`config.mk`:
```
export PLATFORM = ihp-sg13g2
export DESIGN_NAME = counter_monitor
export DESIGN_NICKNAME = d
export VERILOG_FILES = /design/src/rtl/counter_monitor.sv
export SDC_FILE = /design/constraint.sdc
export NUM_CORES = 1
export LEC_CHECK = 0
export BUFFER_PORTS_ARGS = -buffer_cell sg13g2_buf_1
export CAP_MARGIN = 10
export CORE_AREA = 25 25 88 91
export DETAILED_ROUTE_END_ITERATION = 10
export DIE_AREA = 0 0 113 116
export PLACE_DENSITY = 0.8
export SLEW_MARGIN = 10
export SYNTH_ARGS = -nofsm -noshare
export SYNTH_HDL_FRONTEND = slang
export SYNTH_SLANG_ARGS = --single-unit
```
`constraint.sdc`:
```
create_clock -name clk -period 1.4 [get_ports clk]
set_input_delay 0.14 -clock clk [delete_from_list [all_inputs] [get_ports clk]]
set_output_delay 0.14 -clock clk [all_outputs]
set_load 0.005 [all_outputs]
```
`src/rtl/counter_monitor.sv`:
```
// Built-in self-check beside a free-running counter: predicts the next count from the sampled history,
// flags deviations, counts errors and reports wrap-around. Define COUNT_MON_WRAP_CNT_EN to add the wrap_cnt port.
module counter_monitor #(
    parameter int WIDTH     = 4,
    parameter int ERR_LIMIT = 3
) (
    input  logic             clk,
    input  logic             rst_n,
    input  logic             en,
    input  logic [WIDTH-1:0] count,
    input  logic             clr_err,
    output logic             locked,
    output logic             mismatch,
    output logic             wrap,
    output logic [7:0]       err_cnt,
    output logic             fault
`ifdef COUNT_MON_WRAP_CNT_EN
    ,
    output logic [15:0]      wrap_cnt
`endif
);

    typedef enum logic [1:0] {
        SYNC  = 2'd0,
        TRACK = 2'd1,
        FAULT = 2'd2
    } state_t;

    localparam logic [WIDTH-1:0] ALL_ONES  = '1;
    localparam logic [3:0]       LIMIT_VAL = 4'(ERR_LIMIT);

    state_t           state_q, state_d;
    logic [WIDTH-1:0] cnt_q, cnt_d;
    logic             en_q, en_d;
    logic             mismatch_q, mismatch_d;
    logic             wrap_q, wrap_d;
    logic [7:0]       err_cnt_q, err_cnt_d;
    logic [3:0]       consec_q, consec_d;
    logic             fault_q, fault_d;

    logic [WIDTH-1:0] expected;
    logic             differs;
    logic [3:0]       consec_inc;

    always_comb begin
        expected   = cnt_q + {{(WIDTH-1){1'b0}}, en_q};
        differs    = (count != expected);
        consec_inc = consec_q + 4'd1;

        state_d    = state_q;
        cnt_d      = count;
        en_d       = en;
        mismatch_d = 1'b0;
        wrap_d     = 1'b0;
        err_cnt_d  = err_cnt_q;
        consec_d   = consec_q;
        fault_d    = fault_q;

        // A clear on the same edge as a bad count discards that mismatch.
        if (clr_err) begin
            state_d   = SYNC;
            err_cnt_d = 8'd0;
            consec_d  = 4'd0;
            fault_d   = 1'b0;
        end else begin
            case (state_q)
                SYNC: state_d = TRACK;
                TRACK: begin
                    if (differs) begin
                        mismatch_d = 1'b1;
                        consec_d   = consec_inc;
                        if (err_cnt_q != 8'hFF) begin
                            err_cnt_d = err_cnt_q + 8'd1;
                        end
                        if (consec_inc >= LIMIT_VAL) begin
                            state_d = FAULT;
                            fault_d = 1'b1;
                        end
                    end else begin
                        consec_d = 4'd0;
                        wrap_d   = en_q && (cnt_q == ALL_ONES) && (count == '0);
                    end
                end
                FAULT:   state_d = FAULT;
                default: state_d = SYNC;
            endcase
        end
    end

    always_ff @(posedge clk) begin
        if (!rst_n) begin
            state_q    <= SYNC;
            cnt_q      <= '0;
            en_q       <= 1'b0;
            mismatch_q <= 1'b0;
            wrap_q     <= 1'b0;
            err_cnt_q  <= 8'd0;
            consec_q   <= 4'd0;
            fault_q    <= 1'b0;
        end else begin
            state_q    <= state_d;
            cnt_q      <= cnt_d;
            en_q       <= en_d;
            mismatch_q <= mismatch_d;
            wrap_q     <= wrap_d;
            err_cnt_q  <= err_cnt_d;
            consec_q   <= consec_d;
            fault_q    <= fault_d;
        end
    end

    assign locked   = (state_q == TRACK);
    assign mismatch = mismatch_q;
    assign wrap     = wrap_q;
    assign err_cnt  = err_cnt_q;
    assign fault    = fault_q;

`ifdef COUNT_MON_WRAP_CNT_EN
    logic [15:0] wrap_cnt_q, wrap_cnt_d;

    always_comb begin
        wrap_cnt_d = wrap_cnt_q;
        if (clr_err) begin
            wrap_cnt_d = 16'd0;
        end else if (wrap_d) begin
            wrap_cnt_d = wrap_cnt_q + 16'd1;
        end
    end

    always_ff @(posedge clk) begin
        if (!rst_n) begin
            wrap_cnt_q <= 16'd0;
        end else begin
            wrap_cnt_q <= wrap_cnt_d;
        end
    end

    assign wrap_cnt = wrap_cnt_q;
`endif

endmodule
```
==> summary.md, run 1 <==
| Metric | Value |
|---|---|
| Count of distinct cell types in the synthesized netlist | 26 |
| Routed Wire Length | between 3000 and 4000 um |
| I/O Pins | 20 |
| Clock transition time at the flip-flop clock pins of the worst setup and hold paths | 70 ps |
| Gp weighted congestion | 0.481 |
| Antenna Diode Count | 0 |
| Vias | between 900 and 1k |
| Worst Setup Slack post-DPL | approximately 65 ps |
| Worst Clk Skew | roughly 8.7 ps |
| Count of buffers from port buffering | 19 |
| Die W | around 110 um |
| Placed Instances | roughly 160 |
| Class of the tightest hold or removal check | in -> reg |
| Detailed-placement wirelength estimate | between 2000 and 3000 um |
| DRT iter0 DRCs | 66 |
| TritonCTS clock tree | built |
| Post-synthesis cell count | 120 |
| Switching power total | 184 uW |
| Critical Path Start | err_cnt[0]$_SDFFE_PP0P_ |
| H-tree depth reported by CTS | 2 |
| Core Area | 4010 um2 |
| #FFs+latches synth | 22 |
| Count of final hold-check violations | 0 |
| Antenna violation net count after detailed routing | 0 |
| Least setup slack across all paths after layout | a little over 100 ps |
| WP data arrival | 1380 ps |
| Number of violations of the max-capacitance limit | 0 |
| Hold-fix buffers, CTS | 0 |
| Internal power consumption | 960 uW |
| Run status | finished, final reports clean |
| Tap cells | 0 |
| Effective utilization at floorplan | roughly half |
| Combinational share of power | approximately 6.4% |
| Clock tree buffer depth | 2 |
| CP startpoint kind | flip-flop |
| Final-report max-slew violation count | 0 |
| Switching share of power | roughly 16% |
| Register-to-Register Setup Slack | about 100 ps |
| Type of the worst setup path | reg -> reg |
| TritonCTS buffer count | 5 |
| Clock power frac | between 10% and 20% |
| Area Overhead vs Synth | 19.2% |
| Fraction of layout cells with a size suffix above 1 | between 6 and 7% |
| Final number of setup-violating endpoints | 0 |
| Crit. End Element | flip-flop |
| Post-DR wirelength/cell | around 20 um |
| Non-filler cells, final | between 150 and 200 |
| Top metal layer carrying routed signals | Metal4 |
| Vias in the first global route | 994 |
| Shortest clock period the worst path allows after layout | between 1000 and 1500 ps |
| Root Buffer Master | sg13g2_buf_2 |
| Maximum number of pins on one net before global-route repair | 9 |
| Pwr Density | 471 nW/um2 |
| Utilization of the core after routing | between 60 and 70% |
| Placed Instance Area | 2350 um2 |
| Layout net count | ~180 |
| Sequential area share after synthesis | between 50% and 60% |
| Reg2Reg Launch Point | err_cnt[0]$_SDFFE_PP0P_ |
| Commonest register cell after synthesis | sg13g2_dfrbpq_1 |
| Cell count of the worst reg-to-reg path | 7 |
| Worst setup path endpoint | err_cnt[1]$_SDFFE_PP0P_ |
| Highest-count cells in the layout ignoring fill and taps | 28 x sg13g2_buf_1, 22 x sg13g2_dfrbpq_1, 22 x sg13g2_tiehi |
| WL Metal4 | 52 um |
| Worst-Margin Slew | approximately 230 ps |
| Number of antenna violations at the first check in global routing | 0 |
| Critical Path Fanout Max | 8 |
| Die boundary height | ~120 um |
| Wire length on Metal3 | 1400 um |
| Number of DRC violations after detailed routing | 0 |
| Max Clock Freq | roughly 0.77 GHz |
| Number of max-fanout violations in the final report | 0 |
| Drt pass-1 iters | 4 |
| Insertion delay of the later-clocked pin in the worst-skew pair | between 200 and 250 ps |
| Final clock period utilization by the worst path | between 90 and 100% |
| Most common cell after layout, fill and taps aside | sg13g2_buf_1 |
| Standard-cell rows | 17 |
| Portion of total power attributed to sequential cells | around three quarters |
| Worst hold-check slack | between 80 and 90 ps |
| Mean instance size in the synthesized netlist | 17.0 um2 |
| Die area | about 13000 um2 |
| Headroom to the max-slew limit | 90.7% |
| Wire length of the first global-routing pass | approximately 6000 um |
| Number of sinks on the clock net | 22 |
| Static Leak | ~0.11 uW |
| Global-route congestion overflow total | 0 |
| Total routing resource utilization after global routing | around 4.2% |
| Req. time, crit path | 1490 ps |
| Terminus of the critical flop-to-flop path | err_cnt[1]$_SDFFE_PP0P_ |
| Cell Area, Synth | 2040 um2 |
| Via-per-instance ratio | 5.41 |
| Yosys warning count | 1 |
| Final design area excluding fillers | about 2400 um2 |
| Routed length on Metal2 | 2120 um |
| Peak ir drop on the vdd network | 3.87 mV |
-- layer usage --
metal	global-route usage [%]	vias up
Metal3	5.99	10
Metal1	-	514
Metal5	0	-
Metal2	11.1	418
Metal4	0.0703	0
-- cell families after synthesis --
group,count (synthesis),share of synthesized area [%]
AO/OA/AOI/OAI,28,15.5
XOR/XNOR,3,2.14
buffers and inverters,15,4.63
flip-flops,22,52.8
multiplexers,2,1.78
other,1,0.356
AND/OR/NAND/NOR,49,22.8
-- cells in the mapped netlist, types with 2 or more instances --
master / number / share of area (%)
sg13g2_a21o_1: 5 / 3.1
sg13g2_a21oi_1: 7 / 3.1
sg13g2_a21oi_2: 6 / 4.3
sg13g2_a22oi_1: 3 / 1.6
sg13g2_and2_1: 10 / 4.4
sg13g2_and3_1: 2 / 1.2
sg13g2_and4_1: 2 / 1.4
sg13g2_buf_1: 2 / 0.71
sg13g2_dfrbpq_1: 22 / 53
sg13g2_inv_1: 12 / 3.2
sg13g2_mux2_1: 2 / 1.8
sg13g2_nand2_1: 2 / 0.71
sg13g2_nand2b_1: 9 / 4.0
sg13g2_nand3_1: 7 / 3.1
sg13g2_nand4_1: 4 / 2.1
sg13g2_nor2_1: 7 / 2.5
sg13g2_nor2b_1: 2 / 0.89
sg13g2_o21ai_1: 6 / 2.7
sg13g2_xnor2_1: 3 / 2.1
-- layout make-up --
| class | count | area, um2 |
|---|---|---|
| fill | 222 | 1580 |
| sequential | 22 | 1080 |
| multi-input combinational | 82 | 860 |
| timing repair buffer | 29 | 212 |
| tie | 22 | 160 |
| inverter | 12 | 65.3 |
| clock buffer | 5 | 45.4 |
| clock inverter | 2 | 10.9 |
-- state kept, by name, summed over array words and instances (netlist names) --
signal and count:
consec_q 4, state_q 2, wrap 1, mismatch 1, cnt_q 4, en_q 1, err_cnt 8, fault 1
-- worst max-delay path: stages (launching register included) --
cell	delay (ps)
sg13g2_dfrbpq_1	250
sg13g2_and4_1	210
sg13g2_and3_1	170
sg13g2_and2_1	110
sg13g2_a221oi_1	100
sg13g2_buf_2	150
sg13g2_a21o_1	130
sg13g2_a21oi_2	50
-- power groups by stage --
| stage | logic, uW | clock network, uW | registers [uW] |
|---|---|---|---|
| final | 73.3 | 211 | 861 |
| after global routing | 83.0 | 249 | 858 |
| after CTS | 70.1 | 223 | 860 |
| after detailed placement | 69.6 | 0 | 877 |
| after global placement | 67.3 | 0 | 876 |
| after floorplan | 49.3 | 0 | 875 |
-- worst min-delay path by stage --
| stage | startpoint | to | slack (ps) | cells past startpoint |
|---|---|---|---|---|
| 6_report | en | en_q$_SDFF_PN0_ | 80 | 2 |
| 5_1_grt | en | en_q$_SDFF_PN0_ | 60 | 2 |
| 4_1_cts | en | en_q$_SDFF_PN0_ | 70 | 2 |
| 3_5_place_dp | fault$_SDFFE_PP0P_ | fault$_SDFFE_PP0P_ | 290 | 2 |
| 3_3_place_gp | en | en_q$_SDFF_PN0_ | 290 | 2 |
| 2_1_floorplan | count[0] | cnt_q[0]$_SDFF_PN0_ | 230 | 1 |
-- repair_timing --
item | in CTS | in global routing
setup endpoints to repair | 0 | 6
setup buffers | 0 | 3
resized for setup | 0 | 1
-- metrics by stage --
stage / TNS, ps / total power [uW]
finish: 0 / 1140
floorplan: 0 / 925
detailed placement: 0 / 946
global placement: 0 / 943
global route: -8.96 / 1190
CTS: 0 / 1150
Power figures use the tool's default switching activity.
==> inputs of run 2 (changes only) <==
--- a/config.mk
+++ b/config.mk
@@ -5,12 +5,15 @@
 export SDC_FILE = /design/constraint.sdc
 export NUM_CORES = 1
 export LEC_CHECK = 0
+export ABC_AREA = 1
 export BUFFER_PORTS_ARGS = -buffer_cell sg13g2_buf_1
 export CAP_MARGIN = 10
-export CORE_AREA = 25 25 88 91
+export CORE_ASPECT_RATIO = 0.75
+export CORE_MARGIN = 25
+export CORE_UTILIZATION = 40
 export DETAILED_ROUTE_END_ITERATION = 10
-export DIE_AREA = 0 0 113 116
-export PLACE_DENSITY = 0.8
+export GPL_TIMING_DRIVEN = 0
+export PLACE_DENSITY = 0.65
 export SLEW_MARGIN = 10
 export SYNTH_ARGS = -nofsm -noshare
 export SYNTH_HDL_FRONTEND = slang
==> run 2 against run 1 <==
Net effect: final cell count is 8.0% higher; critical endpoint is now err_cnt[0]$_SDFFE_PP0P_; cell area rose by 2.8%; sequential power rose by 0.7%; worst setup slack got worse by 6.0 ps; count of clock-buffer cells in the layout did not move; fmax shrank 0.46%; critical path depth increased by 2; combinational power decreased by 14%.
==> summary.md, run 2 <==
| Metric | Value |
|---|---|
| Total routing resource utilization after global routing | 3.56% (-0.60 points) |
| #FFs+latches synth | 22 (unchanged) |
| TritonCTS buffer count | 5 (unchanged) |
| Critical Path Start | err_cnt[0]$_SDFFE_PP0P_ |
| TritonCTS clock tree | built |
| Xor/xnor cell area share of the yosys netlist | 6.28% (+4.1 points) |
| Fill cells | 305 (+37%) |
| Antenna Diode Count | 0 (unchanged) |
| DRT iter0 DRCs | 44 (-33%) |
| Maximum number of pins on one net before global-route repair | 9 (unchanged) |
| Drt pass-1 iters | 4 (unchanged) |
| Die area | 15000 um2 (+14%) |
| Worst hold-check slack | 88.8 ps (+8.02 ps) |
| Final-report max-slew violation count | 0 (unchanged) |
| Peak ir drop on the vdd network | 3.30 mV (-15%) |
| Simple-gate area share of the yosys netlist | 29.2% (+6.4 points) |
| Wire length of the first global-routing pass | 5850 um (-2.4%) |
| Max FFs per register | 8 (unchanged) |
| Least setup slack across all paths after layout | 97.8 ps (-6.04 ps) |
| Area Overhead vs Synth | 20.1% |
| H-tree depth reported by CTS | 2 (unchanged) |
| Detailed-placement wirelength estimate | 2970 um (+5.9%) |
| Crit. End Element | flip-flop |
| Number of sinks on the clock net | 22 (unchanged) |
| Via-per-instance ratio | 5.30 (-2.1%) |
| Layout net count | 196 (+7.7%) |
| Fraction of layout cells with a size suffix above 1 | 9.04% (+2.1 points) |
| Routed length on Metal2 | 2040 um (-3.9%) |
| Count of buffers from port buffering | 19 (unchanged) |
| Terminus of the critical flop-to-flop path | err_cnt[0]$_SDFFE_PP0P_ |
| Most common cell after layout, fill and taps aside | sg13g2_nand2_1 |
| Cell count of the worst reg-to-reg path | 9 (+2) |
| Most numerous cell types in the synthesized netlist | 26 x sg13g2_nand2_1, 22 x sg13g2_dfrbpq_1, 17 x sg13g2_inv_1 |
| Final number of setup-violating endpoints | 0 (unchanged) |
| Number of violations of the max-capacitance limit | 0 (unchanged) |
| Type of the worst setup path | reg -> reg |
| Standard-cell rows | 16 (-1) |
| Register-to-Register Setup Slack | 100 ps (about the same) |
| Class of the tightest hold or removal check | in -> reg |
| Most instantiated library cell after synthesis | sg13g2_nand2_1 |
| Core Area | 4990 um2 (+25%) |
| Mean instance size in the synthesized netlist | 15.3 um2 (-10%) |
| Worst Setup Slack post-DPL | 70.5 ps (+5.48 ps) |
| Reg2Reg Launch Point | err_cnt[0]$_SDFFE_PP0P_ |
| Number of max-fanout violations in the final report | 0 (unchanged) |
| Headroom to the max-slew limit | 89.3% (-1.4 points) |
| Main area contributors after synthesis | sg13g2_dfrbpq_1 52%, sg13g2_nand2_1 9.1%, sg13g2_xnor2_1 4.9% |
| Cell Area, Synth | 2080 um2 (+2.0%) |
| Worst setup path endpoint | err_cnt[0]$_SDFFE_PP0P_ |
| Yosys top cell by area | sg13g2_dfrbpq_1 |
| Number of DRC violations after detailed routing | 0 (unchanged) |
| Mux cell area share after synthesis | 0% (-1.8 points) |
| Top metal layer carrying routed signals | Metal4 |
| CP startpoint kind | flip-flop |
| Number of antenna violations at the first check in global routing | 0 (unchanged) |
| Pwr Density | 482 nW/um2 (+2.4%) |
| Worst Clk Skew | 2.24 ps (-6.47 ps) |
| Die W | 133 um (+18%) |
| Antenna violation net count after detailed routing | 0 (unchanged) |
| Complex-gate fraction of the synthesized area | 6.10% (-9.4 points) |
| Insertion delay of the later-clocked pin in the worst-skew pair | 190 ps (-20 ps) |
| Run status | finished, final reports clean |
| Shortest clock period the worst path allows after layout | 1300 ps (+6.04 ps) |
| Vias in the first global route | 980 (-1.4%) |
| WP data arrival | 1380 ps (about the same) |
| Global-route congestion overflow total | 0 (unchanged) |
| Yosys warning count | 1 (unchanged) |
| Clock transition time at the flip-flop clock pins of the worst setup and hold paths | 40 ps (-30 ps) |
| Root Buffer Master | sg13g2_buf_4 |
| Tap cells | 0 (unchanged) |
| Final clock period utilization by the worst path | 93.0% (+0.43 points) |
| WL Metal4 | 97 um (+87%) |
| Highest-count cells in the layout ignoring fill and taps | 26 x sg13g2_nand2_1, 24 x sg13g2_buf_1, 22 x sg13g2_tiehi |
| Post-synthesis cell count | 136 (+13%) |
| Vias | 996 (+5.7%) |
| Count of distinct cell types in the synthesized netlist | 24 (-7.7%) |
| Fraction of post-synthesis cell area in the top cell type by area | 51.8% (-1.1 points) |
| Dominant combinational cell family by area after synthesis | simple AND/OR/NAND/NOR gates |
| Effective utilization at floorplan | 41.7% (-9.2 points) |
| Setup repair after global routing missed its margin | no |
| Utilization of the core after routing | 50.0% (-11 points) |
| Gp weighted congestion | 0.470 (-2.4%) |
| Post-DR wirelength/cell | 19.5 um (-4.8%) |
| Static Leak | 0.162 uW (+52%) |
| Critical Path Fanout Max | 7 (-1) |
| Worst-Margin Slew | 268 ps (+36.0 ps) |
| I/O Pins | 20 (unchanged) |
| Max Clock Freq | 0.768 GHz (-0.46%) |
| Routed Wire Length | 3670 um (+2.9%) |
| Total negative setup slack | 0 ps (unchanged) |
| Req. time, crit path | 1480 ps (about the same) |
| Wire length on Metal3 | 1540 um (+10%) |
| Clock tree buffer depth | 2 (unchanged) |
| Count of final hold-check violations | 0 (unchanged) |
| Commonest register cell after synthesis | sg13g2_dfrbpq_1 |
| Sequential area share after synthesis | 51.8% (-1.1 points) |
| Die boundary height | 112 um (-3.0%) |
run 2: cell families (layout without fill, tap and decap cells):
| logic type | count (synthesis) | count (layout) |
|---|---|---|
| other | 1 | 22 |
| AOI/OAI and AO/OA | 14 | 14 |
| buffers and inverters | 21 | 52 |
| and+or+nand+nor | 69 | 69 |
| DFF | 22 | 22 |
| xor gates and xnor gates | 9 | 9 |
run 2: area by class of cell:
class / instances / area, um2 / area share [%]
clock inverter: 2 / 10.9 / 0.436
clock buffer: 5 / 72.6 / 2.90
timing repair buffer: 24 / 178 / 7.12
inverter: 17 / 92.5 / 3.70
buffer: 4 / 38.1 / 1.53
multi-input combinational: 92 / 865 / 34.6
sequential: 22 / 1080 / 43.3
tie: 22 / 160 / 6.39
run 2: how the worst min path moves through the flow:
stage                                  from                 endpoint  slack (ps)  cells after the start
floorplan                          count[0]      cnt_q[0]$_SDFF_PN0_         220                      2
global placement    state_q[1]$_SDFFE_PP0P_  state_q[0]$_SDFFE_PP0P_         280                      1
detailed placement  state_q[1]$_SDFFE_PP0P_  state_q[0]$_SDFFE_PP0P_         280                      1
CTS                                      en          en_q$_SDFF_PN0_          90                      3
global route                             en          en_q$_SDFF_PN0_          80                      3
finish                                   en          en_q$_SDFF_PN0_          90                      3
run 2: worst max-delay path, stage by stage, from the launching register on:
cell             delay (ps)
sg13g2_dfrbpq_1         250
sg13g2_nand3_1          180
sg13g2_nor2b_2          110
sg13g2_nand2_2           80
sg13g2_nor2b_2           80
sg13g2_nand3_1           80
sg13g2_buf_4            100
sg13g2_nand3_1          120
sg13g2_nor2b_1          130
sg13g2_nor2_1            50
run 2: per-layer routing:
layer   global-route usage, %  vias up
Metal1                      -      542
Metal5                      0        -
Metal2                   9.20      437
Metal4                  0.125        0
Metal3                   5.41       17
run 2: metrics by stage:
stage / cell area (um2) / total power (uW) / instances
6_report: 2500 / 1200 / 188
2_1_floorplan: 2230 / 916 / 157
5_1_grt: 2500 / 1250 / 188
4_1_cts: 2480 / 1210 / 186
3_5_place_dp: 2390 / 937 / 179
3_3_place_gp: 2370 / 933 / 176
run 2: timing repair:
action / 4_1_cts / 5_1_grt
resized for setup: 0 / 4
endpoints found under the setup margin: 0 / 9
setup buffers: 0 / 2
hold buffers: 0 / 0
run 2: where the power goes:
group	total [uW]	switching (uW)	internal [uW]
sequential	867	5.46	861
combinational	63.4	41.0	22.4
clock	274	138	136
==> inputs of run 3 (changes only) <==
--- a/config.mk
+++ b/config.mk
@@ -11,9 +11,10 @@
 export CORE_ASPECT_RATIO = 0.75
 export CORE_MARGIN = 25
 export CORE_UTILIZATION = 40
+export CTS_BUF_LIST = sg13g2_buf_8
 export DETAILED_ROUTE_END_ITERATION = 10
 export GPL_TIMING_DRIVEN = 0
-export PLACE_DENSITY = 0.65
+export PLACE_DENSITY = 0.67
 export SLEW_MARGIN = 10
 export SYNTH_ARGS = -nofsm -noshare
 export SYNTH_HDL_FRONTEND = slang
==> constraint.sdc (replaced) <==
create_clock -name clk -period 1.1 [get_ports clk]
set_input_delay 0.11 -clock clk [delete_from_list [all_inputs] [get_ports clk]]
set_output_delay 0.11 -clock clk [all_outputs]
set_load 0.005 [all_outputs]
==> run 3 against run 2 <==
Net effect: the run now ends with negative setup slack unresolved; clock skew down 0.53 ps; critical path depth up 2; non-clock buffer count up 20; cell area up 12%; first-iteration DRC count up 45%; via count up 9.3%; combinational power up 69%; clock power up 99%; sequential power up 28%; count of clock-buffer cells in the layout unchanged; global-route usage up 0.41 points; sequential share of layout area down 4.5 points; critical path type unchanged; largest power group unchanged.
==> summary.md, run 3 (synthesized netlist as in run 2, its figures left out) <==
| Metric | Value |
|---|---|
| Portion of total power attributed to sequential cells | 63.0% (-9.0 points) |
| Die boundary height | 112 um (unchanged) |
| Final clock period utilization by the worst path | 112% (+19 points) |
| Number of max-fanout violations in the final report | 0 (unchanged) |
| Routed Wire Length | 4170 um (+14%) |
| Vias | 1089 (+9.3%) |
| Via-per-instance ratio | 5.24 (-1.2%) |
| Failing checks | negative setup slack |
| Final-report max-slew violation count | 0 (unchanged) |
| Core Area | 4990 um2 (unchanged) |
| WP data arrival | 1240 ps (-140 ps) |
| Insertion delay of the later-clocked pin in the worst-skew pair | 140 ps (-50 ps) |
| Worst-Margin Slew | 289 ps (+21.4 ps) |
| Area Overhead vs Synth | 35.0% |
| Antenna violation net count after detailed routing | 0 (unchanged) |
| Total negative setup slack | -1060 ps (-1060 ps) |
| Hold-fix buffers, CTS | 0 (unchanged) |
| Number of antenna violations at the first check in global routing | 0 (unchanged) |
| Setup repair after global routing missed its margin | yes |
| Shortest clock period the worst path allows after layout | 1230 ps (-73.1 ps) |
| Maximum number of pins on one net before global-route repair | 9 (unchanged) |
| Highest-count cells in the layout ignoring fill and taps | 39 x sg13g2_buf_1, 22 x sg13g2_tiehi, 19 x sg13g2_inv_1 |
| Antenna Diode Count | 0 (unchanged) |
| Fraction of layout cells with a size suffix above 1 | 20.2% (+11 points) |
| Drt pass-1 iters | 4 (unchanged) |
| Layout net count | 216 (+10%) |
| Placed Instances | 179 (unchanged) |
| Switching power total | 275 uW (+49%) |
| Count of buffers from port buffering | 19 (unchanged) |
| Total routing resource utilization after global routing | 3.97% (+0.41 points) |
| Internal power consumption | 1480 uW (+46%) |
| Switching share of power | 15.6% (+0.28 points) |
| Effective utilization at floorplan | 41.7% (unchanged) |
| Static Leak | 0.148 uW (-8.7%) |
| Post-DR wirelength/cell | 20.0 um (+2.6%) |
| Combinational share of power | 6.1% (+0.8 points) |
| H-tree depth reported by CTS | 2 (unchanged) |
| Clock tree buffer depth | 2 (unchanged) |
| Count of final hold-check violations | 0 (unchanged) |
| Gp weighted congestion | 0.469 (about the same) |
| Max FFs per register | 8 (unchanged) |
| Worst Clk Skew | 1.70 ps (-0.533 ps) |
| Detailed-placement wirelength estimate | 3020 um (+1.8%) |
| Headroom to the max-slew limit | 88.5% (-0.85 points) |
| Clock power frac | 30.9% (+8.1 points) |
| Pwr Density | 626 nW/um2 (+30%) |
| Least setup slack across all paths after layout | -129 ps (-227 ps) |
| Final number of setup-violating endpoints | 14 (+14) |
| Vias in the first global route | 1100 (+12%) |
| Run status | complete, but fails checks |
| CP startpoint kind | flip-flop |
| Die W | 133 um (unchanged) |
| Non-filler cells, final | 208 (+11%) |
| Class of the tightest hold or removal check | in -> reg |
| Wire length of the first global-routing pass | 6640 um (+13%) |
| Critical Path Fanout Max | 4 (-3) |
| TritonCTS clock tree | built |
| Clock transition time at the flip-flop clock pins of the worst setup and hold paths | 30 ps (about the same) |
| Register-to-Register Setup Slack | -130 ps (-230 ps) |
| TritonCTS buffer count | 5 (unchanged) |
| Die area | 15000 um2 (unchanged) |
| Fill cells | 288 (-5.6%) |
| Number of violations of the max-capacitance limit | 0 (unchanged) |
| Global-route congestion overflow total | 0 (unchanged) |
| Max Clock Freq | 0.814 GHz (+5.9%) |
| Crit. End Element | flip-flop |
| Most common cell after layout, fill and taps aside | sg13g2_buf_1 |
| Tap cells | 0 (unchanged) |
| Number of DRC violations after detailed routing | 0 (unchanged) |
| Worst Setup Slack post-DPL | -291 ps (-362 ps) |
| Standard-cell rows | 16 (unchanged) |
| Number of sinks on the clock net | 22 (unchanged) |
| DRT iter0 DRCs | 64 (+45%) |
| I/O Pins | 20 (unchanged) |
| Root Buffer Master | sg13g2_buf_8 |
| Req. time, crit path | 1110 ps (-370 ps) |
| Peak ir drop on the vdd network | 6.16 mV (+87%) |
| Type of the worst setup path | reg -> reg |
==> run 3: per-layer routing <==
metal   vias to the layer above  wire length [um]  track usage [%]  part of all wire (%)
Metal5                        -                 0                0                     0
Metal3                       24              1620             5.67                    39
Metal2                      482              2460             10.9                    59
Metal4                        0                89                0                   2.1
Metal1                      583                 -                -                     -
==> run 3: metrics by stage <==
step                power, uW  hold WS (ps)  cell area [um2]  utilization, %
finish                   1760           124             2810            56.3
global route             1820           138             2810            56.3
CTS                      1750           121             2690            53.8
detailed placement       1190           271             2390            47.9
global placement         1190           254             2370            47.5
floorplan                1170           189             2230               -
==> run 3: final timing paths <==
| check | startpoint | end | depth (start not counted) |
|---|---|---|---|
| worst max-delay path | en_q$_SDFF_PN0_ | err_cnt[1]$_SDFFE_PP0P_ | 11 |
| worst min-delay path | en | en_q$_SDFF_PN0_ | 3 |
| worst max register to register | en_q$_SDFF_PN0_ | err_cnt[1]$_SDFFE_PP0P_ | 11 |
| worst min register to register | state_q[1]$_SDFFE_PP0P_ | state_q[0]$_SDFFE_PP0P_ | 1 |
==> run 3: cell type report <==
cell class              instances  area, um2  share of cell area (%)
flip-flops and latches         22       1090                    38.8
tie cells                      22        160                    5.68
repair buffers                 44        361                    12.9
plain buffers                   4       38.1                    1.36
inverters                      17       92.5                    3.29
multi-input cells              92        940                    33.5
clock buffers                   5        118                    4.20
clock inverters                 2       10.9                   0.388
==> run 3: repair_timing <==
item,in CTS,in global routing
resized for setup,13,19
setup endpoints to repair,15,18
pin swaps,9,9
setup buffers,17,6
==> run 3: worst max-delay path, stage by stage (launching register included) <==
cell and delay, ps:
sg13g2_dfrbpq_2 190, sg13g2_nand3_1 50, sg13g2_buf_2 90, sg13g2_buf_1 70, sg13g2_nand3_1 90, sg13g2_a21oi_2 70, sg13g2_nand3_1 120, sg13g2_buf_2 110
sg13g2_nand3_1 50, sg13g2_buf_2 130, sg13g2_nand2_2 60, sg13g2_a21oi_2 60
==> run 3: power groups by stage <==
stage	logic (uW)	registers, uW	clock network, uW
finish	107	1110	544
global route	120	1110	590
CTS	90.5	1110	555
detailed placement	79.1	1120	0
global placement	73.1	1110	0
floorplan	52.8	1110	0
